Note: the PDK is modified. The flow below ran on ASAP7 with modified .lib files, in which the cells' delays, pin capacitances and power were randomly rescaled. The results are therefore not those of the original ASAP7. The other PDK files (.lef, .gds, wire RC) are unchanged.

$ cat config.mk
export PLATFORM = asap7
export DESIGN_NAME = one_wire_rom_reader
export DESIGN_NICKNAME = d
export VERILOG_FILES = /design/src/rtl/one_wire_rom_reader.sv
export SDC_FILE = /design/constraint.sdc
export NUM_CORES = 1
export LEC_CHECK = 0
export BC_NLDM_LIB_FILES = /design/modified/asap7sc7p5t_AO_RVT_FF_nldm_211120.lib /design/modified/asap7sc7p5t_INVBUF_RVT_FF_nldm_220122.lib /design/modified/asap7sc7p5t_OA_RVT_FF_nldm_211120.lib /design/modified/asap7sc7p5t_SIMPLE_RVT_FF_nldm_211120.lib /design/modified/asap7sc7p5t_SEQ_RVT_FF_nldm_220123.lib
export BUFFER_PORTS_ARGS = -buffer_cell BUFx4_ASAP7_75t_R
export CAP_MARGIN = 20
export CORE_UTILIZATION = 45
export CORNER = BC
export DETAILED_ROUTE_END_ITERATION = 8
export PLACE_DENSITY = 0.7
export REMOVE_ABC_BUFFERS = 1
export SYNTH_ARGS = -nofsm -noshare
export SYNTH_HDL_FRONTEND = slang
export SYNTH_SLANG_ARGS = --single-unit
$ cat constraint.sdc
# times in ps, capacitances in fF
create_clock -name clk -period 460 [get_ports clk]
set_input_delay 46 -clock clk [delete_from_list [all_inputs] [get_ports clk]]
set_output_delay 46 -clock clk [all_outputs]
set_load 1 [all_outputs]
$ cat src/rtl/one_wire_rom_reader.sv
// 1-Wire bus master front end for reading a device ROM code.
// It runs the reset/presence sequence and sends the Read ROM command LSB first.
// It then reads 64 bits in standard-speed read slots.
// Each received bit is streamed out with a strobe and also latched into rom_id.
//
// Ports:
//   clk, rst_n    system clock, asynchronous active-low reset
//   start         single-cycle request, accepted only while idle
//   ow_in         raw bus level (asynchronous, synchronised internally)
//   ow_drive_low  registered open-drain pull-down control (1 = pull low)
//   busy          transaction in progress
//   done          one-cycle pulse when a transaction ends (success or error)
//   no_presence   sticky error flag, cleared by the next accepted start
//   frame_start   one-cycle pulse immediately before the first bit_valid
//   bit_data      received bit, qualified by bit_valid
//   bit_valid     one-cycle strobe per received bit (64 per frame)
//   rom_id        received ROM code; bit i is the i-th received bit
//   rom_valid     set after a successful read, cleared by an accepted start
module one_wire_rom_reader #(
  parameter int unsigned TICKS_PER_US = 50,
  parameter logic [7:0]  ROM_CMD      = 8'h33
) (
  input  logic        clk,
  input  logic        rst_n,
  input  logic        start,
  input  logic        ow_in,
  output logic        ow_drive_low,
  output logic        busy,
  output logic        done,
  output logic        no_presence,
  output logic        frame_start,
  output logic        bit_data,
  output logic        bit_valid,
  output logic [63:0] rom_id,
  output logic        rom_valid
);

  localparam int unsigned T_RST  = 480 * TICKS_PER_US;
  localparam int unsigned T_SLOT = 70 * TICKS_PER_US;
  localparam int unsigned T_LOW1 = 6 * TICKS_PER_US;
  localparam int unsigned T_LOW0 = 60 * TICKS_PER_US;
  localparam int unsigned T_PRES = 70 * TICKS_PER_US;
  localparam int unsigned T_SAMP = 15 * TICKS_PER_US;
  localparam int unsigned TW     = $clog2(T_RST + 1);

  // The timer is loaded with (duration - 1) and counts down to zero.
  // An event at elapsed tick E therefore fires when timer == duration - 1 - E.
  localparam logic [TW-1:0] TM_RST_LOAD  = TW'(T_RST - 1);
  localparam logic [TW-1:0] TM_SLOT_LOAD = TW'(T_SLOT - 1);
  localparam logic [TW-1:0] TM_PRES_SMP  = TW'(T_RST - 1 - T_PRES);
  localparam logic [TW-1:0] TM_RD_SMP    = TW'(T_SLOT - 1 - T_SAMP);
  localparam logic [TW-1:0] TM_FRAME     = TW'(T_SLOT - T_SAMP);
  // The bus is held low while the next timer value is at or above these thresholds.
  localparam logic [TW-1:0] TM_REL1      = TW'(T_SLOT - T_LOW1);
  localparam logic [TW-1:0] TM_REL0      = TW'(T_SLOT - T_LOW0);

  localparam logic [2:0] S_IDLE      = 3'd0;
  localparam logic [2:0] S_RST_LOW   = 3'd1;
  localparam logic [2:0] S_RST_WAIT  = 3'd2;
  localparam logic [2:0] S_CMD_SLOT  = 3'd3;
  localparam logic [2:0] S_READ_SLOT = 3'd4;
  localparam logic [2:0] S_DONE      = 3'd5;

  logic [2:0]    r_state;
  logic [TW-1:0] r_timer;
  logic [5:0]    r_bit_idx;
  logic [2:0]    r_cmd_idx;
  logic          r_presence;
  logic          r_sync1;
  logic          r_sync2;
  logic          r_drive;
  logic          r_busy;
  logic          r_done;
  logic          r_no_presence;
  logic          r_frame_start;
  logic          r_bit_data;
  logic          r_bit_valid;
  logic [63:0]   r_rom_id;
  logic          r_rom_valid;

  logic [2:0]    w_state_nxt;
  logic [TW-1:0] w_timer_nxt;
  logic          w_timer_end;
  logic [5:0]    w_bit_idx_nxt;
  logic [2:0]    w_cmd_idx_nxt;
  logic          w_presence_nxt;
  logic          w_drive_nxt;
  logic          w_done_nxt;
  logic          w_no_presence_nxt;
  logic          w_frame_start_nxt;
  logic          w_bit_data_nxt;
  logic          w_bit_valid_nxt;
  logic [63:0]   w_rom_id_nxt;
  logic          w_rom_valid_nxt;

  // Two-flop synchroniser for the asynchronous bus level.
  always_ff @(posedge clk or negedge rst_n) begin
    if (!rst_n) begin
      r_sync1 <= 1'b1;
      r_sync2 <= 1'b1;
    end else begin
      r_sync1 <= ow_in;
      r_sync2 <= r_sync1;
    end
  end

  // Next-state logic, timer, and next values of all registered outputs.
  always_comb begin
    w_state_nxt       = r_state;
    w_timer_end       = (r_timer == '0);
    w_timer_nxt       = w_timer_end ? r_timer : r_timer - TW'(1);
    w_bit_idx_nxt     = r_bit_idx;
    w_cmd_idx_nxt     = r_cmd_idx;
    w_presence_nxt    = r_presence;
    w_drive_nxt       = 1'b0;
    w_done_nxt        = 1'b0;
    w_no_presence_nxt = r_no_presence;
    w_frame_start_nxt = 1'b0;
    w_bit_data_nxt    = r_bit_data;
    w_bit_valid_nxt   = 1'b0;
    w_rom_id_nxt      = r_rom_id;
    w_rom_valid_nxt   = r_rom_valid;

    case (r_state)
      S_IDLE: begin
        if (start) begin
          w_no_presence_nxt = 1'b0;
          w_rom_valid_nxt   = 1'b0;
          w_timer_nxt       = TM_RST_LOAD;
          w_state_nxt       = S_RST_LOW;
        end
      end
      S_RST_LOW: begin
        if (w_timer_end) begin
          w_presence_nxt = 1'b0;
          w_timer_nxt    = TM_RST_LOAD;
          w_state_nxt    = S_RST_WAIT;
        end
      end
      S_RST_WAIT: begin
        if (r_timer == TM_PRES_SMP) begin
          w_presence_nxt = ~r_sync2;
        end
        if (w_timer_end) begin
          if (r_presence) begin
            w_cmd_idx_nxt = 3'd0;
            w_timer_nxt   = TM_SLOT_LOAD;
            w_state_nxt   = S_CMD_SLOT;
          end else begin
            w_no_presence_nxt = 1'b1;
            w_done_nxt        = 1'b1;
            w_state_nxt       = S_IDLE;
          end
        end
      end
      S_CMD_SLOT: begin
        if (w_timer_end) begin
          w_timer_nxt = TM_SLOT_LOAD;
          if (r_cmd_idx == 3'd7) begin
            w_bit_idx_nxt = 6'd0;
            w_state_nxt   = S_READ_SLOT;
          end else begin
            w_cmd_idx_nxt = r_cmd_idx + 3'd1;
          end
        end
      end
      S_READ_SLOT: begin
        // frame_start lands in the sampling cycle of bit 0, one cycle before its strobe.
        if ((r_bit_idx == 6'd0) && (r_timer == TM_FRAME)) begin
          w_frame_start_nxt = 1'b1;
        end
        if (r_timer == TM_RD_SMP) begin
          w_bit_valid_nxt         = 1'b1;
          w_bit_data_nxt          = r_sync2;
          w_rom_id_nxt[r_bit_idx] = r_sync2;
        end
        if (w_timer_end) begin
          if (r_bit_idx == 6'd63) begin
            w_state_nxt = S_DONE;
          end else begin
            w_bit_idx_nxt = r_bit_idx + 6'd1;
            w_timer_nxt   = TM_SLOT_LOAD;
          end
        end
      end
      S_DONE: begin
        w_done_nxt      = 1'b1;
        w_rom_valid_nxt = 1'b1;
        w_state_nxt     = S_IDLE;
      end
      default: begin
        w_state_nxt = S_IDLE;
      end
    endcase

    // Pad drive follows the state and timer being entered, so the register is glitch-free.
    case (w_state_nxt)
      S_RST_LOW:   w_drive_nxt = 1'b1;
      S_CMD_SLOT:  w_drive_nxt = ROM_CMD[w_cmd_idx_nxt] ? (w_timer_nxt >= TM_REL1)
                                                        : (w_timer_nxt >= TM_REL0);
      S_READ_SLOT: w_drive_nxt = (w_timer_nxt >= TM_REL1);
      default:     w_drive_nxt = 1'b0;
    endcase
  end

  // State and output registers.
  always_ff @(posedge clk or negedge rst_n) begin
    if (!rst_n) begin
      r_state       <= S_IDLE;
      r_timer       <= '0;
      r_bit_idx     <= 6'd0;
      r_cmd_idx     <= 3'd0;
      r_presence    <= 1'b0;
      r_drive       <= 1'b0;
      r_busy        <= 1'b0;
      r_done        <= 1'b0;
      r_no_presence <= 1'b0;
      r_frame_start <= 1'b0;
      r_bit_data    <= 1'b0;
      r_bit_valid   <= 1'b0;
      r_rom_id      <= 64'd0;
      r_rom_valid   <= 1'b0;
    end else begin
      r_state       <= w_state_nxt;
      r_timer       <= w_timer_nxt;
      r_bit_idx     <= w_bit_idx_nxt;
      r_cmd_idx     <= w_cmd_idx_nxt;
      r_presence    <= w_presence_nxt;
      r_drive       <= w_drive_nxt;
      r_busy        <= (w_state_nxt != S_IDLE);
      r_done        <= w_done_nxt;
      r_no_presence <= w_no_presence_nxt;
      r_frame_start <= w_frame_start_nxt;
      r_bit_data    <= w_bit_data_nxt;
      r_bit_valid   <= w_bit_valid_nxt;
      r_rom_id      <= w_rom_id_nxt;
      r_rom_valid   <= w_rom_valid_nxt;
    end
  end

  assign ow_drive_low = r_drive;
  assign busy         = r_busy;
  assign done         = r_done;
  assign no_presence  = r_no_presence;
  assign frame_start  = r_frame_start;
  assign bit_data     = r_bit_data;
  assign bit_valid    = r_bit_valid;
  assign rom_id       = r_rom_id;
  assign rom_valid    = r_rom_valid;

endmodule
$ cat asap7_excerpts/config.mk
# Excerpt of asap7/config.mk
# A value set with ?= is a default, which the design's own settings replace.
export DONT_USE_CELLS          = *x1p*_ASAP7* *xp*_ASAP7*
export DONT_USE_CELLS          += SDF* ICG*
export MIN_ROUTING_LAYER       ?= M2
export MIN_CLK_ROUTING_LAYER   ?= M4
export MAX_ROUTING_LAYER       ?= M7
$ cat asap7_excerpts/tech.lef
# Excerpt of asap7/lef/asap7_tech_1x_201209.lef
LAYER M1
  TYPE ROUTING ;
  DIRECTION VERTICAL ;
  PITCH 0.036 ;
  WIDTH 0.018 ;
END M1
LAYER M2
  TYPE ROUTING ;
  DIRECTION HORIZONTAL ;
  WIDTH 0.018 ;
  PITCH 0.045 0.036 ;
END M2
LAYER M3
  TYPE ROUTING ;
  DIRECTION VERTICAL ;
  PITCH 0.036 ;
  WIDTH 0.018 ;
END M3
LAYER M4
  TYPE ROUTING ;
  DIRECTION HORIZONTAL ;
  PITCH 0.048 ;
  WIDTH 0.024 ;
END M4
LAYER M5
  TYPE ROUTING ;
  DIRECTION VERTICAL ;
  PITCH 0.048 ;
  WIDTH 0.024 ;
END M5
LAYER M6
  TYPE ROUTING ;
  DIRECTION HORIZONTAL ;
  PITCH 0.064 ;
  WIDTH 0.032 ;
END M6
LAYER M7
  TYPE ROUTING ;
  DIRECTION VERTICAL ;
  PITCH 0.064 ;
  WIDTH 0.032 ;
  TYPE ROUTING ;
  DIRECTION VERTICAL ;
END M7
# Excerpt of asap7/lef/asap7sc7p5t_28_R_1x_220121a.lef
SITE asap7sc7p5t
  CLASS CORE ;
  SIZE 0.054 BY 0.270 ;
END asap7sc7p5t
$ cat asap7_excerpts/setRC.tcl
# Excerpt of asap7/setRC.tcl
# Resistance in kohm and capacitance in fF, per um of wire. Final timing uses extracted values instead.
set_layer_rc -layer M2 -resistance 4.62311E-02 -capacitance 1.84542E-01
set_layer_rc -layer M3 -resistance 3.63251E-02 -capacitance 1.53955E-01
set_layer_rc -layer M4 -resistance 2.03083E-02 -capacitance 1.89434E-01
set_layer_rc -layer M5 -resistance 1.93005E-02 -capacitance 1.71593E-01
set_layer_rc -layer M6 -resistance 1.18619E-02 -capacitance 1.76146E-01
set_layer_rc -layer M7 -resistance 1.25311E-02 -capacitance 1.47030E-01
set_wire_rc -signal -resistance 3.23151E-02 -capacitance 1.73323E-01
set_wire_rc -clock -resistance 5.13971E-02 -capacitance 1.44549E-01
$ cat asap7_excerpts/modified/cells.lib
/* modified .lib (not the original values) */
/* An excerpt, not the whole library; the values are the modified ones that the flow read. It holds,
   for a selection of cell families, the type with the most total area after synthesis of the first
   run. It also covers part of the worst setup path after layout of the first run. Some of that
   path's arcs have their delay table, with only the index points near the path's slews and loads.
   Where several tables fit an arc's edges, the slowest sets its delay; tables that set no delay on
   this path are left out. The other tables are samples, cut to their first index points. All files
   have the units and conditions of the first. Everything else is left out. */
/* /design/modified/asap7sc7p5t_AO_RVT_FF_nldm_211120.lib (modified) */
library (asap7sc7p5t_AO_RVT_FF_nldm_211120) {
  delay_model : table_lookup;
  capacitive_load_unit (1,ff);
  leakage_power_unit : "1pW";
  time_unit : "1ps";
  voltage_unit : "1V";
  nom_voltage : 0.77;
  lu_table_template (delay_template_7x7_x1) {
    variable_1 : input_net_transition;
    variable_2 : total_output_net_capacitance;
  }
  cell (AO21x1_ASAP7_75t_R) {
    area : 0.08748;
    leakage_power () {
      value : 200.937;
    }
    pin (Y) {
      direction : output;
      function : "(A1 * A2) + (B)";
    }
    pin (A1) {
      direction : input;
      capacitance : 0.452606;
    }
    pin (A2) {
      direction : input;
      capacitance : 0.462946;
    }
    pin (B) {
      direction : input;
      capacitance : 0.463158;
    }
  }
  cell (AO21x2_ASAP7_75t_R) {
    area : 0.10206;
    pin (Y) {
      direction : output;
      function : "(A1 * A2) + (B)";
      timing () {
        related_pin : "A1";
        timing_sense : positive_unate;
        timing_type : combinational;
        cell_fall (delay_template_7x7_x1) {
          index_1 ("10, 20");
          index_2 ("1.44, 2.88");
          values ( \
            "31.8862, 36.0886", \
            "37.2684, 41.3982" \
          );
        }
      }
    }
    pin (A1) {
      direction : input;
      capacitance : 0.452334;
    }
    pin (A2) {
      direction : input;
      capacitance : 0.463957;
    }
    pin (B) {
      direction : input;
      capacitance : 0.464142;
    }
  }
  cell (AO32x1_ASAP7_75t_R) {
    area : 0.11664;
    pin (Y) {
      direction : output;
      function : "(A1 * A2 * A3) + (B1 * B2)";
      timing () {
        related_pin : "A3";
        timing_sense : positive_unate;
        timing_type : combinational;
        when : "(A1 * A2 * B1 * !B2)";
        cell_fall (delay_template_7x7_x1) {
          index_1 ("10, 20, 40");
          index_2 ("0.72, 1.44, 2.88");
          values ( \
            "38.846, 43.0301, 50.0005", \
            "42.9182, 47.1035, 54.0597", \
            "49.9787, 54.187, 61.2674" \
          );
        }
      }
    }
    pin (A1) {
      direction : input;
      capacitance : 0.405831;
    }
    pin (A2) {
      direction : input;
      capacitance : 0.342908;
    }
    pin (A3) {
      direction : input;
      capacitance : 0.377737;
    }
    pin (B1) {
      direction : input;
      capacitance : 0.354714;
    }
    pin (B2) {
      direction : input;
      capacitance : 0.323455;
    }
  }
  cell (AOI21x1_ASAP7_75t_R) {
    area : 0.11664;
    pin (Y) {
      direction : output;
      function : "(!A1 * !B) + (!A2 * !B)";
      timing () {
        related_pin : "B";
        timing_sense : negative_unate;
        timing_type : combinational;
        when : "(A1 * !A2)";
        cell_rise (delay_template_7x7_x1) {
          index_1 ("10, 20, 40");
          index_2 ("1.44, 2.88, 5.76, 11.52");
          values ( \
            "18.5268, 24.8411, 37.3071, 62.0162", \
            "23.4144, 30.2202, 42.7423, 67.3029", \
            "30.1173, 39.0327, 53.5204, 78.3083" \
          );
        }
      }
    }
    pin (A1) {
      direction : input;
      capacitance : 0.905047;
    }
    pin (A2) {
      direction : input;
      capacitance : 0.795532;
    }
    pin (B) {
      direction : input;
      capacitance : 0.906383;
    }
  }
}
/* /design/modified/asap7sc7p5t_INVBUF_RVT_FF_nldm_220122.lib (modified) */
library (asap7sc7p5t_INVBUF_RVT_FF_nldm_211120) {
  lu_table_template (delay_template_7x7_x1) {
    variable_1 : input_net_transition;
    variable_2 : total_output_net_capacitance;
  }
  cell (BUFx2_ASAP7_75t_R) {
    area : 0.0729;
    leakage_power () {
      value : 207.009;
    }
    pin (Y) {
      direction : output;
      function : "A";
      timing () {
        related_pin : "A";
        timing_sense : positive_unate;
        timing_type : combinational;
        cell_rise (delay_template_7x7_x1) {
          index_1 ("5, 10, 20");
          index_2 ("1.44, 2.88");
          values ( \
            "14.7579, 17.4177", \
            "16.5312, 19.1842", \
            "19.6739, 22.3102" \
          );
        }
      }
    }
    pin (A) {
      direction : input;
      capacitance : 0.525108;
    }
  }
  cell (INVx1_ASAP7_75t_R) {
    area : 0.04374;
    leakage_power () {
      value : 42.4011;
    }
    pin (Y) {
      direction : output;
      function : "!A";
      timing () {
        related_pin : "A";
        timing_sense : negative_unate;
        timing_type : combinational;
        cell_rise (delay_template_7x7_x1) {
          index_1 ("5, 10, 20");
          index_2 ("0.72, 1.44, 2.88");
          values ( \
            "7.1558, 9.8767, 15.2047", \
            "9.19217, 12.1936, 17.4976", \
            "12.074, 16.0609, 22.3433" \
          );
        }
      }
    }
    pin (A) {
      direction : input;
      capacitance : 0.50595;
    }
  }
}
/* /design/modified/asap7sc7p5t_OA_RVT_FF_nldm_211120.lib (modified) */
library (asap7sc7p5t_OA_RVT_FF_nldm_211120) {
  lu_table_template (delay_template_7x7_x1) {
    variable_1 : input_net_transition;
    variable_2 : total_output_net_capacitance;
  }
  power_lut_template (power_template_7x7_x1) {
    variable_1 : input_transition_time;
    variable_2 : total_output_net_capacitance;
  }
  cell (OA21x2_ASAP7_75t_R) {
    area : 0.10206;
    leakage_power () {
      value : 245.074;
    }
    pin (Y) {
      direction : output;
      function : "(A1 * B) + (A2 * B)";
      timing () {
        related_pin : "A1";
        timing_sense : positive_unate;
        timing_type : combinational;
        cell_rise (delay_template_7x7_x1) {
          index_1 ("5, 10");
          index_2 ("1.44, 2.88, 5.76");
          values ( \
            "17.0425, 19.8, 24.5232", \
            "18.635, 21.3931, 26.1127" \
          );
        }
      }
      internal_power () {
        related_pin : "B";
        when : "(!A1 * A2)";
        rise_power (power_template_7x7_x1) {
          index_1 ("5, 10");
          index_2 ("1.44, 2.88");
          values ( \
            "0.205623, 0.215139", \
            "0.200036, 0.20892" \
          );
        }
      }
    }
    pin (A1) {
      direction : input;
      capacitance : 0.494686;
    }
    pin (A2) {
      direction : input;
      capacitance : 0.518792;
    }
    pin (B) {
      direction : input;
      capacitance : 0.509057;
    }
  }
}
/* /design/modified/asap7sc7p5t_SIMPLE_RVT_FF_nldm_211120.lib (modified) */
library (asap7sc7p5t_SIMPLE_RVT_FF_nldm_250407) {
  lu_table_template (delay_template_7x7) {
    variable_1 : input_net_transition;
    variable_2 : total_output_net_capacitance;
  }
  power_lut_template (power_template_7x7) {
    variable_1 : input_transition_time;
    variable_2 : total_output_net_capacitance;
  }
  cell (AND3x1_ASAP7_75t_R) {
    area : 0.08748;
    cell_leakage_power : 108.975;
    leakage_power () {
      value : 108.975;
    }
    pin (Y) {
      direction : output;
      function : "(A * B * C)";
    }
    pin (A) {
      direction : input;
      capacitance : 0.633722;
    }
    pin (B) {
      direction : input;
      capacitance : 0.594074;
    }
    pin (C) {
      direction : input;
      capacitance : 0.626054;
    }
  }
  cell (AND5x2_ASAP7_75t_R) {
    area : 0.2916;
    pin (Y) {
      direction : output;
      function : "(A * B * C * D * E)";
      timing () {
        related_pin : "E";
        timing_sense : positive_unate;
        timing_type : combinational;
        cell_fall (delay_template_7x7) {
          index_1 ("20, 40, 80");
          index_2 ("5.76, 11.52, 23.04");
          values ( \
            "50.3943, 62.0596, 83.9557", \
            "60.7335, 72.3178, 94.21", \
            "76.7835, 88.545, 110.397" \
          );
        }
      }
    }
    pin (A) {
      direction : input;
      capacitance : 1.05403;
    }
    pin (B) {
      direction : input;
      capacitance : 1.00744;
    }
    pin (C) {
      direction : input;
      capacitance : 1.03828;
    }
    pin (D) {
      direction : input;
      capacitance : 1.00598;
    }
    pin (E) {
      direction : input;
      capacitance : 0.994609;
    }
  }
  cell (MAJx2_ASAP7_75t_R) {
    area : 0.13122;
    cell_leakage_power : 177.393;
    leakage_power () {
      value : 177.393;
    }
    pin (Y) {
      direction : output;
      function : "(A * B) + (A * C) + (B * C)";
      timing () {
        related_pin : "A";
        timing_sense : positive_unate;
        timing_type : combinational;
        cell_rise (delay_template_7x7) {
          index_1 ("5, 10, 20");
          index_2 ("1.44, 2.88, 5.76");
          values ( \
            "22.7743, 26.2978, 32.3254", \
            "24.7536, 28.2717, 34.2846", \
            "28.6691, 32.1766, 38.1756" \
          );
        }
      }
    }
    pin (A) {
      direction : input;
      capacitance : 0.462062;
    }
    pin (B) {
      direction : input;
      capacitance : 0.87549;
    }
    pin (C) {
      direction : input;
      capacitance : 0.753942;
    }
  }
  cell (NAND2x1_ASAP7_75t_R) {
    area : 0.08748;
    cell_leakage_power : 135.092;
    leakage_power () {
      value : 135.092;
    }
    pin (Y) {
      direction : output;
      function : "(!A) + (!B)";
      timing () {
        related_pin : "A";
        timing_sense : negative_unate;
        timing_type : combinational;
        cell_fall (delay_template_7x7) {
          index_1 ("40, 80");
          index_2 ("0.72, 1.44");
          values ( \
            "7.96035, 10.1383", \
            "8.85817, 11.807" \
          );
        }
      }
    }
    pin (A) {
      direction : input;
      capacitance : 0.949502;
    }
    pin (B) {
      direction : input;
      capacitance : 0.950884;
    }
  }
  cell (NOR2x1_ASAP7_75t_R) {
    area : 0.08748;
    cell_leakage_power : 84.8649;
    leakage_power () {
      value : 84.8649;
    }
    pin (Y) {
      direction : output;
      function : "(!A * !B)";
      timing () {
        related_pin : "A";
        timing_sense : negative_unate;
        timing_type : combinational;
        cell_rise (delay_template_7x7) {
          index_1 ("5, 10");
          index_2 ("0.72, 1.44");
          values ( \
            "6.6585, 8.51233", \
            "7.85451, 9.76751" \
          );
        }
      }
    }
    pin (A) {
      direction : input;
      capacitance : 0.773502;
    }
    pin (B) {
      direction : input;
      capacitance : 0.783975;
    }
  }
  cell (OR3x1_ASAP7_75t_R) {
    area : 0.08748;
    cell_leakage_power : 184.201;
    leakage_power () {
      value : 184.201;
    }
    pin (Y) {
      direction : output;
      function : "(A) + (B) + (C)";
      internal_power () {
        related_pin : "C";
        rise_power (power_template_7x7) {
          index_1 ("5, 10, 20");
          index_2 ("0.72, 1.44, 2.88");
          values ( \
            "0.314244, 0.324527, 0.332967", \
            "0.30642, 0.314598, 0.324283", \
            "0.299082, 0.306395, 0.315407" \
          );
        }
      }
    }
    pin (A) {
      direction : input;
      capacitance : 0.522956;
    }
    pin (B) {
      direction : input;
      capacitance : 0.49055;
    }
    pin (C) {
      direction : input;
      capacitance : 0.517014;
    }
  }
  cell (OR5x1_ASAP7_75t_R) {
    area : 0.11664;
    pin (Y) {
      direction : output;
      function : "(A) + (B) + (C) + (D) + (E)";
      timing () {
        related_pin : "E";
        timing_sense : positive_unate;
        timing_type : combinational;
        cell_fall (delay_template_7x7) {
          index_1 ("5, 10");
          index_2 ("0.72, 1.44");
          values ( \
            "42.2211, 46.4758", \
            "43.3408, 47.5849" \
          );
        }
      }
    }
    pin (A) {
      direction : input;
      capacitance : 0.453872;
    }
    pin (B) {
      direction : input;
      capacitance : 0.417982;
    }
    pin (C) {
      direction : input;
      capacitance : 0.416379;
    }
    pin (D) {
      direction : input;
      capacitance : 0.416704;
    }
    pin (E) {
      direction : input;
      capacitance : 0.449319;
    }
  }
  cell (TIEHIx1_ASAP7_75t_R) {
    area : 0.04374;
    cell_leakage_power : 1.93726;
    leakage_power () {
      value : 1.93726;
    }
    pin (H) {
      direction : output;
      function : "1";
    }
  }
  cell (XNOR2x2_ASAP7_75t_R) {
    area : 0.16038;
    cell_leakage_power : 209.936;
    leakage_power () {
      value : 209.936;
    }
    pin (Y) {
      direction : output;
      function : "(A * B) + (!A * !B)";
      timing () {
        related_pin : "A";
        timing_sense : non_unate;
        timing_type : combinational;
        cell_rise (delay_template_7x7) {
          index_1 ("5, 10");
          index_2 ("1.44, 2.88, 5.76");
          values ( \
            "24.4677, 27.1432, 31.9467", \
            "25.831, 28.5129, 33.3116" \
          );
        }
      }
    }
    pin (A) {
      direction : input;
      capacitance : 0.974016;
    }
    pin (B) {
      direction : input;
      capacitance : 0.912906;
    }
  }
}
/* /design/modified/asap7sc7p5t_SEQ_RVT_FF_nldm_220123.lib (modified) */
library (asap7sc7p5t_SEQ_RVT_FF_nldm_220123) {
  lu_table_template (delay_template_7x7) {
    variable_1 : input_net_transition;
    variable_2 : total_output_net_capacitance;
  }
  power_lut_template (passive_power_template_7x1) {
    variable_1 : input_transition_time;
  }
  cell (DFFASRHQNx1_ASAP7_75t_R) {
    area : 0.37908;
    leakage_power () {
      value : 316.514;
    }
    pin (QN) {
      direction : output;
      function : "IQN";
      timing () {
        related_pin : "CLK";
        timing_sense : non_unate;
        timing_type : rising_edge;
        cell_fall (delay_template_7x7) {
          index_1 ("10, 20, 40, 80");
          index_2 ("2.88, 5.76, 11.52");
          values ( \
            "58.4363, 70.0891, 88.8867", \
            "61.8299, 73.4833, 92.2776", \
            "66.8364, 78.4992, 97.3051", \
            "73.5057, 85.1632, 103.989" \
          );
        }
      }
    }
    pin (CLK) {
      direction : input;
      capacitance : 0.447805;
      internal_power () {
        when : "(!D * !RESETN * !SETN * !QN)";
        rise_power (passive_power_template_7x1) {
          index_1 ("5, 10, 20");
          values ( \
            "0.478335, 0.471414, 0.46471" \
          );
        }
      }
    }
    pin (D) {
      direction : input;
      capacitance : 0.554852;
    }
    pin (RESETN) {
      direction : input;
      capacitance : 0.714589;
    }
    pin (SETN) {
      direction : input;
      capacitance : 1.03637;
    }
    ff (IQN,IQNN) {
      clear : "!SETN";
      clocked_on : "CLK";
      next_state : "!D";
      preset : "!RESETN";
    }
  }
}
The following results are with the modified .lib, not the original.
== Cells and area after synthesis of the first run, for the excerpt's cell types ==
{| class="wikitable"
|+ Instances and area
! library cell !! number !! area of all instances (µm²)
|-
| DFFASRHQNx1 || 102 || 38.666
|-
| OR3x1 || 85 || 7.436
|-
| OA21x2 || 69 || 7.042
|-
| NOR2x1 || 75 || 6.561
|-
| INVx1 || 103 || 4.505
|-
| BUFx2 || 32 || 2.333
|-
| AND3x1 || 19 || 1.662
|-
| AO21x1 || 18 || 1.575
|-
| NAND2x1 || 18 || 1.575
|-
| AOI21x1 || 7 || 0.816
|-
| XNOR2x2 || 5 || 0.802
|-
| OR5x1 || 5 || 0.583
|-
| AO32x1 || 3 || 0.350
|-
| AND5x2 || 1 || 0.292
|-
| MAJx2 || 1 || 0.131
|-
| AO21x2 || 1 || 0.102
|-
| TIEHIx1 || 1 || 0.044
|-
| types not in the excerpt (23) || 84 || 9.769
|-
| all cells || 629 || 84.243
|}

== Worst setup path after layout of the first run, arc by arc ==
With extracted wires. A load is pins plus wire; the timer also models wire resistance, so a delay can differ from the table's value at that load.

* Kind: reg-to-reg
* Clock arrival at the launching flip-flop: 56.0 ps

{| class="wikitable"
|+ Arcs
! library cell !! pins !! edges !! wire delay to the input (ps) !! input transition (ps) !! output load (fF) !! arc delay (ps)
|-
| DFFASRHQNx1 || CLK -> QN || rise -> fall || 0.0 || 23.3 || 6.14 || 75.0
|-
| AND5x2 || E -> Y || fall -> fall || 1.1 || 53.1 || 6.78 || 67.2
|-
| AND4x2 || D -> Y || fall -> fall || 1.9 || 36.8 || 11.01 || 55.2
|-
| AND2x2 || A -> Y || fall -> fall || 2.1 || 51.5 || 4.45 || 50.4
|-
| AO32x1 || A3 -> Y || fall -> fall || 0.3 || 25.6 || 0.92 || 46.1
|-
| AOI21x1 || B -> Y || fall -> rise || 0.0 || 19.0 || 3.04 || 30.3
|-
| NAND2x1 || A -> Y || rise -> fall || 0.6 || 42.3 || 0.56 || 7.5
|-
| OR5x1 || E -> Y || fall -> fall || 0.0 || 8.5 || 0.68 || 42.7
|-
| AO21x2 || A1 -> Y || fall -> fall || 0.1 || 14.8 || 1.05 || 33.3
|}

* Arrival: 469.9 ps
* Data required time: 513.2 ps
* Path slack: 43.3 ps

The following results are with the modified .lib, not the original.
==> results of run 1 <==
worst reg2reg max path: stages, from the launching register on:
cell	delay, ps
DFFASRHQNx1	75
AND5x2	68
AND4x2	57
AND2x2	53
AO32x1	46
AOI21x1	30
NAND2x1	8
OR5x1	43
AO21x2	33
power by group:
| part | internal [uW] | switching, uW |
|---|---|---|
| registers | 275 | 0.177 |
| logic | 1.35 | 16.2 |
| clock network | 97.1 | 112 |
per-layer routing:
| metal | vias up | track usage (%) | part of all wire (%) |
|---|---|---|---|
| M7 | - | 0 | 0 |
| M6 | 0 | 0 | 0 |
| M5 | 0 | 2.33 | 2.8 |
| M4 | 53 | 1.62 | 8.6 |
| M3 | 322 | 17.1 | 51 |
| M2 | 3316 | 18.6 | 38 |
| M1 | 2254 | - | - |
synth_stat cells (all sizes together):
library cell	number	area [um^2]
OR5	5	0.583
AOI21	7	0.816
AO32	3	0.350
AND5	2	0.408
OAI21	9	1.05
AND2	13	1.20
OR4	7	0.714
MAJ	1	0.131
BUF	41	3.56
AO31	1	0.233
OA22	3	0.437
AO21	19	1.68
OA211	5	0.583
TIEHI	1	0.0437
INV	103	4.51
AO22	1	0.131
NOR3	4	0.642
OA21	69	7.04
OAI22	1	0.146
OR3	85	7.44
NAND2	18	1.57
XNOR2	5	0.802
AOI22	2	0.292
XOR2	1	0.160
AND4	12	1.30
DFFASRHQN	102	38.7
AND3	22	2.07
AO221	1	0.146
NOR2	75	6.56
OR2	11	0.991
final cells by class:
type	count	share of cell area, %
flip-flops and latches	102	39.3
multi-input cells	382	38.0
repair buffers	78	8.01
inverters	103	4.59
tie cells	102	4.53
well taps	100	2.96
clock buffers	12	1.76
clock inverters	4	0.858
state kept, by name, summed over array words and instances (netlist names), 3 cells and up:
signal and count:
r_state 3, r_bit_idx 6, r_timer 15, r_cmd_idx 3, rom_id 64
path summary, 6_finish.rpt:
kind | end | slack, ps | cells after the start
max in group asynchronous | r_sync2$_DFF_PN1_ | 351 | 1
setup reg to reg | ow_drive_low$_DFF_PN0_ | 43 | 8
min in group clk | r_sync1$_DFF_PN1_ | 16 | 3
hold reg to reg | r_sync2$_DFF_PN1_ | 38 | 1
hold / removal | rom_id[62]$_DFFE_PN0P_ | 11 | 1
setup / recovery | ow_drive_low$_DFF_PN0_ | 43 | 8
kinds of logic (layout without fill, tap and decap cells):
logic type / after synthesis / count (layout) / synth area share [%]
other cells: 1 / 102 / 0.0519
simple gates: 254 / 254 / 27.9
xor+xnor: 6 / 6 / 1.14
buf+inv: 144 / 197 / 9.57
flops: 102 / 102 / 45.9
fa+ha+maj: 1 / 1 / 0.156
compound gates: 121 / 121 / 15.3
per-stage QoR:
stage          instances  cell area, um^2  total power, uW
3_3_place_gp         865             95.8              302
6_report             883             98.5              502
2_1_floorplan        689             85.1              294
4_1_cts              882             98.4              503
3_5_place_dp         865             95.8              302
5_1_grt              883             98.5              516
layout by cell type, fill, tap and decap left out, types with 2 or more instances in the layout:
cell type     Yosys  layout
AND2x2           12      12
NAND2x1          18      18
OA21x2           69      69
AND3x2            2       2
INVx1           103     102
AOI21x1           7       7
CKINVDCx6p67      0       2
XNOR2x2           5       5
BUFx2            32       2
AND4x1            7       7
AOI22x1           2       2
AND3x1           19      19
OR5x1             5       5
OA211x2           5       5
OAI21x1           9       9
BUFx16f           0       2
AO32x1            3       3
INVx3             0       2
AO21x1           18      18
AND4x2            5       5
NOR2x1           75      75
TIEHIx1           1     102
OR3x1            85      85
OR2x2            10      10
NOR3x1            4       4
OR4x1             7       7
OA22x2            3       3
BUFx4             0      84
DFFASRHQNx1     102     102
repair_timing:
| item | in CTS | in global routing |
|---|---|---|
| hold buffers | 1 | 1 |
| setup buffers | 0 | 0 |
| endpoints found under the hold margin | 1 | 1 |
==> flow_summary.toml, run 1 <==
[sta]
period_needed_ps = 417
final_hold_viol_count = 0
finalClockSkew_ps = 4.53
fmax_mhz = 2400
setup_viol = 0
hold_slack_ps = 11.4
drv_slew = 0
layout_setup_ws_ps = 43.3
timing.setup.tns_ps = 0
period_share_pct = 90.6
rsz0062_at_grt = "false"
relSlewSlack_pct = 28.9
worstMarginPinSlew_ps = 228

[clock_tree]
cts-root-buf = "BUFx4"
insertion_delay_ps = 57
clk_path_buf_depth = 2
cts_max_level = 3
numCtsBuffers = 9
ctsResizeCount = 0
cts.sinks = 102
clk_pin_slew_worst_paths_ps = 28
cts_tree = "done"

[synthesis]
syn_area_um2 = 84.2
ys_seq_area_share_pct = 45.9
ys_warn_count = 1
syn_inst = 629
syn_avg_cell_area_um2 = 0.134
yosysUniqueCellTypes = 40
synth-seq-cells = 102

[worst_setup_path]
cp-start-kind = "register"
startpoint = "r_timer[0]$_DFF_PN0_"
required_ps = 513
end_kind = "register"
regToRegStartpoint = "r_timer[0]$_DFF_PN0_"
slowest_stage = "DFFASRHQNx1"
path_max_fanout = 14
cp.buffers_inverters = 0
crit_family = "simple AND/OR/NAND/NOR gates"
path_class = "register to register"
cp_slowest_stage_delay_ps = 75
worstPathCellList = "AND5x2, AND4x2, AND2x2, AO32x1, AOI21x1, NAND2x1, OR5x1, AO21x2"
worstPathArrival_ps = 470

[routing]
wl_m4_um = 140
wl_m3_um = 831
vias = 5945
dr.pass1.iters = 3
wl_per_cell_um = 1.85
drcViolationCount = 0
postRouteWirelength_mm = 1.63
avgViaCountPerCell = 6.73
ant_nets = 0
drt_first_iter_violations = 169
wl_m2_um = 614

[status]
status = "complete, no violations"

[floorplanning]
die_area_um2 = 246
core_area_um2 = 184
rows = 50
die_h_um = 15.7
pin_count = 76
die_w_um = 15.7
initial_utilization_pct = 45.9

[pwr]
p_leak_uw = 0.107
power.density_nw_per_um2 = 5090
peakVddDrop_v = 0.00189

[final_layout]
drive_above_1_share_pct = 27.3
final_util_pct = 53.6
fillCellCount = 948
fin_nets = 782
regArea_um2 = 38.7
area_delta_synth_final_pct = 16.9
multi_input_area_um2 = 37.5
antenna_cells = 0

[job]
drv_cap = 0

[place]
gp_congestion = 0.545
dpl.hpwl_mm = 1.17
dp_slack_ps = 49.5
portBuffers = 75

[grt]
grt.total_usage_pct = 8.16
grt_max_degree = 103
grt_pass1_vias = 5455
gr-total-overflow = 0
grt_pass1_wl_mm = 2.64

[min_path]
min_path_type = "primary input to async pin"
No activity file was read; power rests on OpenSTA's default activity.
==> run 2: changes to the inputs <==
--- a/config.mk
+++ b/config.mk
@@ -12,7 +12,7 @@
 export CORNER = BC
 export DETAILED_ROUTE_END_ITERATION = 8
 export PLACE_DENSITY = 0.7
-export REMOVE_ABC_BUFFERS = 1
+export SLEW_MARGIN = 10
 export SYNTH_ARGS = -nofsm -noshare
 export SYNTH_HDL_FRONTEND = slang
 export SYNTH_SLANG_ARGS = --single-unit
The following results are with the modified .lib, not the original.
==> run 2 against run 1 <==
Non-clock buffer count is 3 higher. Sequential cell count stayed put. First-iteration DRC count is 1.2% higher. Clock power is 6% lower. Critical path depth stayed put. Clock skew hardly changed. Cell count is 0.34% higher.
==> flow_summary.toml, run 2 (same netlist as run 1, synthesis figures left out) <==
[routing]
wl_per_cell_um = 1.92
ant_nets = 0
vias = 6066
drt_first_iter_violations = 171
dr.pass1.iters = 4
avgViaCountPerCell = 6.85
drcViolationCount = 0
postRouteWirelength_mm = 1.70

[worst_setup_path]
required_ps = 514
regToRegStartpoint = "r_timer[13]$_DFF_PN0_"
path_class = "register to register"
cp-start-kind = "register"
startpoint = "r_timer[13]$_DFF_PN0_"
path_max_fanout = 16
worstPathArrival_ps = 465
end_kind = "register"

[grt]
grt_pass1_wl_mm = 2.73
grt.total_usage_pct = 8.55
grt_pass1_vias = 5447
gr-total-overflow = 0
grt_max_degree = 72

[sta]
fmax_mhz = 2430
hold_slack_ps = 4.11
period_needed_ps = 411
worstMarginPinSlew_ps = 223
layout_setup_ws_ps = 49.2
rsz0062_at_grt = "false"
relSlewSlack_pct = 30.2
drv_slew = 0
final_hold_viol_count = 0
timing.setup.tns_ps = 0
period_share_pct = 89.3
finalClockSkew_ps = 4.53
setup_viol = 0

[final_layout]
final_common_cell = "INVx1"
drive_above_1_share_pct = 27.4
fin_nets = 785
layout_common_cells = "INVx1 (104), DFFASRHQNx1 (102), TIEHIx1 (102)"
final_util_pct = 53.6
fin_cells = 886
largest_reg_flops = 64
fillCellCount = 955
area_delta_synth_final_pct = 16.9
antenna_cells = 0

[clock_tree]
clk_pin_slew_worst_paths_ps = 23
numCtsBuffers = 9
insertion_delay_ps = 57
clk_path_buf_depth = 2
cts_max_level = 3
cts-root-buf = "BUFx4"
cts_tree = "done"
cts.sinks = 102
post-cts-setup-buffer-count = 0

[floorplanning]
rows = 50
pin_count = 76
die_h_um = 15.7
die_area_um2 = 246
core_area_um2 = 184
die_w_um = 15.7
initial_utilization_pct = 45.9

[status]
status = "complete, no violations"

[min_path]
min_path_type = "primary input to async pin"

[pwr]
peakVddDrop_v = 0.00213
power.density_nw_per_um2 = 4980
p_leak_uw = 0.107

[job]
drv_cap = 0

[place]
dpl.hpwl_mm = 1.23
gp_congestion = 0.551
portBuffers = 75
dp_cells = 868
dp_slack_ps = 54.4
run 2: cell types whose count changed in the layout (fill, tap and decap cells not counted), sizes merged:
cell     delta
INV         +1
BUF         +3
CKINVDC     -1
run 2: final timing paths:
| check | end | slack, ps | cells after the start |
|---|---|---|---|
| max in group asynchronous | rom_id[16]$_DFFE_PN0P_ | 345 | 2 |
| worst max-delay path | rom_id[46]$_DFFE_PN0P_ | 49 | 8 |
| worst min-delay path | rom_id[32]$_DFFE_PN0P_ | 4 | 1 |
| min in group clk | r_sync1$_DFF_PN1_ | 18 | 3 |
| worst max register to register | rom_id[46]$_DFFE_PN0P_ | 49 | 8 |
| worst min register to register | r_sync2$_DFF_PN1_ | 38 | 1 |
run 2: final cells by class:
| cell class | instances | area [um^2] | area share [%] |
|---|---|---|---|
| sequential | 102 | 38.7 | 39.3 |
| multi-input combinational | 382 | 37.5 | 38.1 |
| timing repair buffer | 81 | 8.15 | 8.28 |
| inverter | 103 | 4.52 | 4.59 |
| tie | 102 | 4.46 | 4.53 |
| tap | 100 | 2.92 | 2.96 |
| clock buffer | 12 | 1.74 | 1.76 |
| clock inverter | 4 | 0.525 | 0.533 |
run 2: per-stage QoR:
step / instance area, um^2 / power (uW)
2_1_floorplan: 88.7 / 295
3_3_place_gp: 96.0 / 302
3_5_place_dp: 96.0 / 302
4_1_cts: 98.4 / 493
5_1_grt: 98.4 / 504
6_report: 98.4 / 490
run 2: layer usage:
layer  wire (um)  track usage [%]  vias up
M1             -                -     2260
M2           600             19.2     3365
M3           895             18.3      389
M4           175             2.73       52
M5            32             1.30        0
M6             0                0        0
M7             0                0        -
run 2: worst max-delay path, cell delays in order (launching register included):
cell and delay (ps):
DFFASRHQNx1 76, AND3x4 48, INVx1 12, OR5x1 43, OR5x1 66, OR2x2 37
OR3x1 67, OR3x1 40, OA21x2 16
run 2: report_power, final:
| part | total (uW) | internal [uW] | switching (uW) |
|---|---|---|---|
| combinational | 18.1 | 1.57 | 16.4 |
| sequential | 275 | 275 | 0.144 |
| clock | 197 | 92.6 | 105 |
run 2: what timing repair did:
action                                 4_1_cts  5_1_grt
gates resized for setup                      0        0
hold buffers                                 1        1
endpoints found under the hold margin        1        1
==> run 3: changes to the inputs <==
--- a/config.mk
+++ b/config.mk
@@ -5,14 +5,14 @@
 export SDC_FILE = /design/constraint.sdc
 export NUM_CORES = 1
 export LEC_CHECK = 0
+export ABC_AREA = 1
 export BC_NLDM_LIB_FILES = /design/modified/asap7sc7p5t_AO_RVT_FF_nldm_211120.lib /design/modified/asap7sc7p5t_INVBUF_RVT_FF_nldm_220122.lib /design/modified/asap7sc7p5t_OA_RVT_FF_nldm_211120.lib /design/modified/asap7sc7p5t_SIMPLE_RVT_FF_nldm_211120.lib /design/modified/asap7sc7p5t_SEQ_RVT_FF_nldm_220123.lib
 export BUFFER_PORTS_ARGS = -buffer_cell BUFx4_ASAP7_75t_R
 export CAP_MARGIN = 20
-export CORE_UTILIZATION = 45
+export CORE_UTILIZATION = 59
 export CORNER = BC
 export DETAILED_ROUTE_END_ITERATION = 8
-export PLACE_DENSITY = 0.7
-export SLEW_MARGIN = 10
+export PLACE_DENSITY = 0.86
 export SYNTH_ARGS = -nofsm -noshare
 export SYNTH_HDL_FRONTEND = slang
 export SYNTH_SLANG_ARGS = --single-unit
The following results are with the modified .lib, not the original.
==> run 3 against run 2 <==
First-iteration DRC count decreased by 18%. Area after synthesis up 3.6%. Combinational power shrank 6%. Non-clock buffer count is 4 lower. Global-route usage increased by 1.5 points. Sequential power up 1%. Via count is 3.7% lower.
==> flow_summary.toml, run 3 <==
[worst_setup_path]
cp-endpoint = "r_bit_idx[3]$_DFFE_PN0P_"
path_class = "register to register"
cp-start-kind = "register"
rr_endpoint = "r_bit_idx[3]$_DFFE_PN0P_"
reg2reg_slack_ps = 160
startpoint = "r_timer[2]$_DFF_PN0_"
required_ps = 501
worstPathArrival_ps = 342
end_kind = "register"
regToRegStartpoint = "r_timer[2]$_DFF_PN0_"
path_max_fanout = 16
rr_worst_depth = 10

[grt]
grt_pass1_vias = 5491
grt_pass1_wl_mm = 2.58
grt_max_degree = 103
gr-total-overflow = 0
grt.total_usage_pct = 10.1

[floorplanning]
die_area_um2 = 201
die_w_um = 14.2
initial_utilization_pct = 60.8
pin_count = 76
core_area_um2 = 144
rows = 44
die_h_um = 14.2

[routing]
ant_nets = 0
vias = 5842
wl_per_cell_um = 1.69
dr.pass1.iters = 4
drcViolationCount = 0
postRouteWirelength_mm = 1.58
drt_first_iter_violations = 140
avgViaCountPerCell = 6.25

[synthesis]
ys_seq_area_share_pct = 44.3
ys_warn_count = 1
synth_top_area_cell = "DFFASRHQNx1"
ys.flop_type = "DFFASRHQNx1"
synth-seq-cells = 102
yosysMostFrequentCell = "NAND2x1"
synthDominantCellAreaShare_pct = 44.3
syn_inst = 666
synth_common_cells = "NAND2x1 (170), INVx1 (129), DFFASRHQNx1 (102), NOR2x1 (64), OA21x2 (62)"
synth_area_leaders = "DFFASRHQNx1 (44%), NAND2x1 (17%), OA21x2 (7.2%)"
synthArstFlopShare_pct = 100
syn_avg_cell_area_um2 = 0.131
yosysUniqueCellTypes = 34
syn_area_um2 = 87.3

[sta]
final_hold_viol_count = 0
setup_viol = 0
drv_slew = 0
layout_setup_ws_ps = 160
fmax_mhz = 3330
period_share_pct = 65.3
rsz0062_at_grt = "false"
relSlewSlack_pct = 35.8
finalClockSkew_ps = 3.89
worstMarginPinSlew_ps = 205
period_needed_ps = 300
timing.setup.tns_ps = 0

[place]
dpl.hpwl_mm = 1.18
portBuffers = 75
gp_congestion = 0.560
dp_slack_ps = 165
placed_cell_area_um2 = 101

[clock_tree]
cts.sinks = 102
clk_pin_slew_worst_paths_ps = 23
insertion_delay_ps = 57
cts_hold_buf = 1
cts_max_level = 3
cts-root-buf = "BUFx4"
cts_tree = "done"
clk_path_buf_depth = 2
post-cts-setup-buffer-count = 0
numCtsBuffers = 9
ctsResizeCount = 0

[pwr]
p_leak_uw = 0.104
power.density_nw_per_um2 = 4600
peakVddDrop_v = 0.00179

[final_layout]
final_common_cell = "NAND2x1"
final_util_pct = 71.5
layout_common_cells = "NAND2x1 (170), INVx1 (131), DFFASRHQNx1 (102), TIEHIx1 (102), BUFx4 (84)"
design_area_um2 = 103
antenna_cells = 0
drive_above_1_share_pct = 22.9
largest_reg_flops = 64
fin_nets = 845
area_delta_synth_final_pct = 17.6

[min_path]
min_path_type = "primary input to register"

[status]
status = "complete, no violations"

[job]
drv_cap = 0
-- run 3: cell count changes in the layout (fill, tap and decap cells not counted), sizes merged, moves of 9 or more --
| cell | before | now |
|---|---|---|
| AND4 | 12 | 3 |
| NAND3 | 0 | 14 |
| OR3 | 85 | 1 |
| NAND2 | 18 | 175 |
| INV | 106 | 144 |
| AND3 | 22 | 8 |
| OAI21 | 9 | 22 |
| OR2 | 11 | 1 |
-- run 3: cell type report --
| type | instances | area (um^2) |
|---|---|---|
| Multi-Input combinational cell | 411 | 41.1 |
| Fill cell | 765 | 41.0 |
| Sequential cell | 102 | 38.7 |
| Timing Repair Buffer | 77 | 7.81 |
| Inverter | 138 | 6.33 |
| Tie cell | 102 | 4.46 |
| Tap cell | 88 | 2.57 |
| Clock buffer | 10 | 1.24 |
| Clock inverter | 6 | 0.481 |
-- run 3: layer usage --
metal	share of wire [%]	track usage, %	wire (um)	up-vias
M1	-	-	-	2258
M2	34	21.4	534	3207
M3	55	22.4	867	323
M4	8.7	2.24	138	54
M5	2.6	2.90	41	0
M6	0	0	0	0
M7	0	0	0	-
-- run 3: worst min-delay path by stage --
stage / start / to / slack [ps] / depth (start not counted)
3_3_place_gp: r_sync1$_DFF_PN1_ / r_sync2$_DFF_PN1_ / 39 / 1
2_1_floorplan: rst_n / r_sync1$_DFF_PN1_ / 15 / 0
4_1_cts: ow_in / r_sync1$_DFF_PN1_ / 3 / 2
3_5_place_dp: r_sync1$_DFF_PN1_ / r_sync2$_DFF_PN1_ / 39 / 1
6_report: ow_in / r_sync1$_DFF_PN1_ / 5 / 2
5_1_grt: ow_in / r_sync1$_DFF_PN1_ / 0.6 / 2
-- run 3: logic make-up (layout without fill, tap and decap cells) --
logic type,after synthesis,after routing,synth area share (%)
AND/OR/NAND/NOR,303,303,33.9
buffers and inverters,152,231,8.55
AO/OA/AOI/OAI,103,103,12.3
flip-flops,102,102,44.3
XOR/XNOR,5,5,0.919
other,1,102,0.0501
-- run 3: where the power goes --
group / switching, uW / internal [uW] / total (uW)
Clock: 105 / 70.7 / 176
Combinational: 15.8 / 1.18 / 17.1
Sequential: 0.748 / 279 / 279
Total: 122 / 350 / 472
-- run 3: worst max-delay path, stage by stage, from the launching register on --
cell	delay (ps)
DFFASRHQNx1	65
NAND2x1	13
NOR2x2	14
NAND2x2	15
NOR2x2	30
INVx6	18
OA21x2	26
INVx4	11
AND3x2	54
AOI21x1	23
NOR2x2	9
-- run 3: stage by stage --
step	hold slack, ps	std cells	total power [uW]
floorplan	14.8	767	298
global placement	38.6	917	305
detailed placement	38.8	917	305
CTS	2.89	934	473
global route	0.591	934	485
finish	4.59	934	472
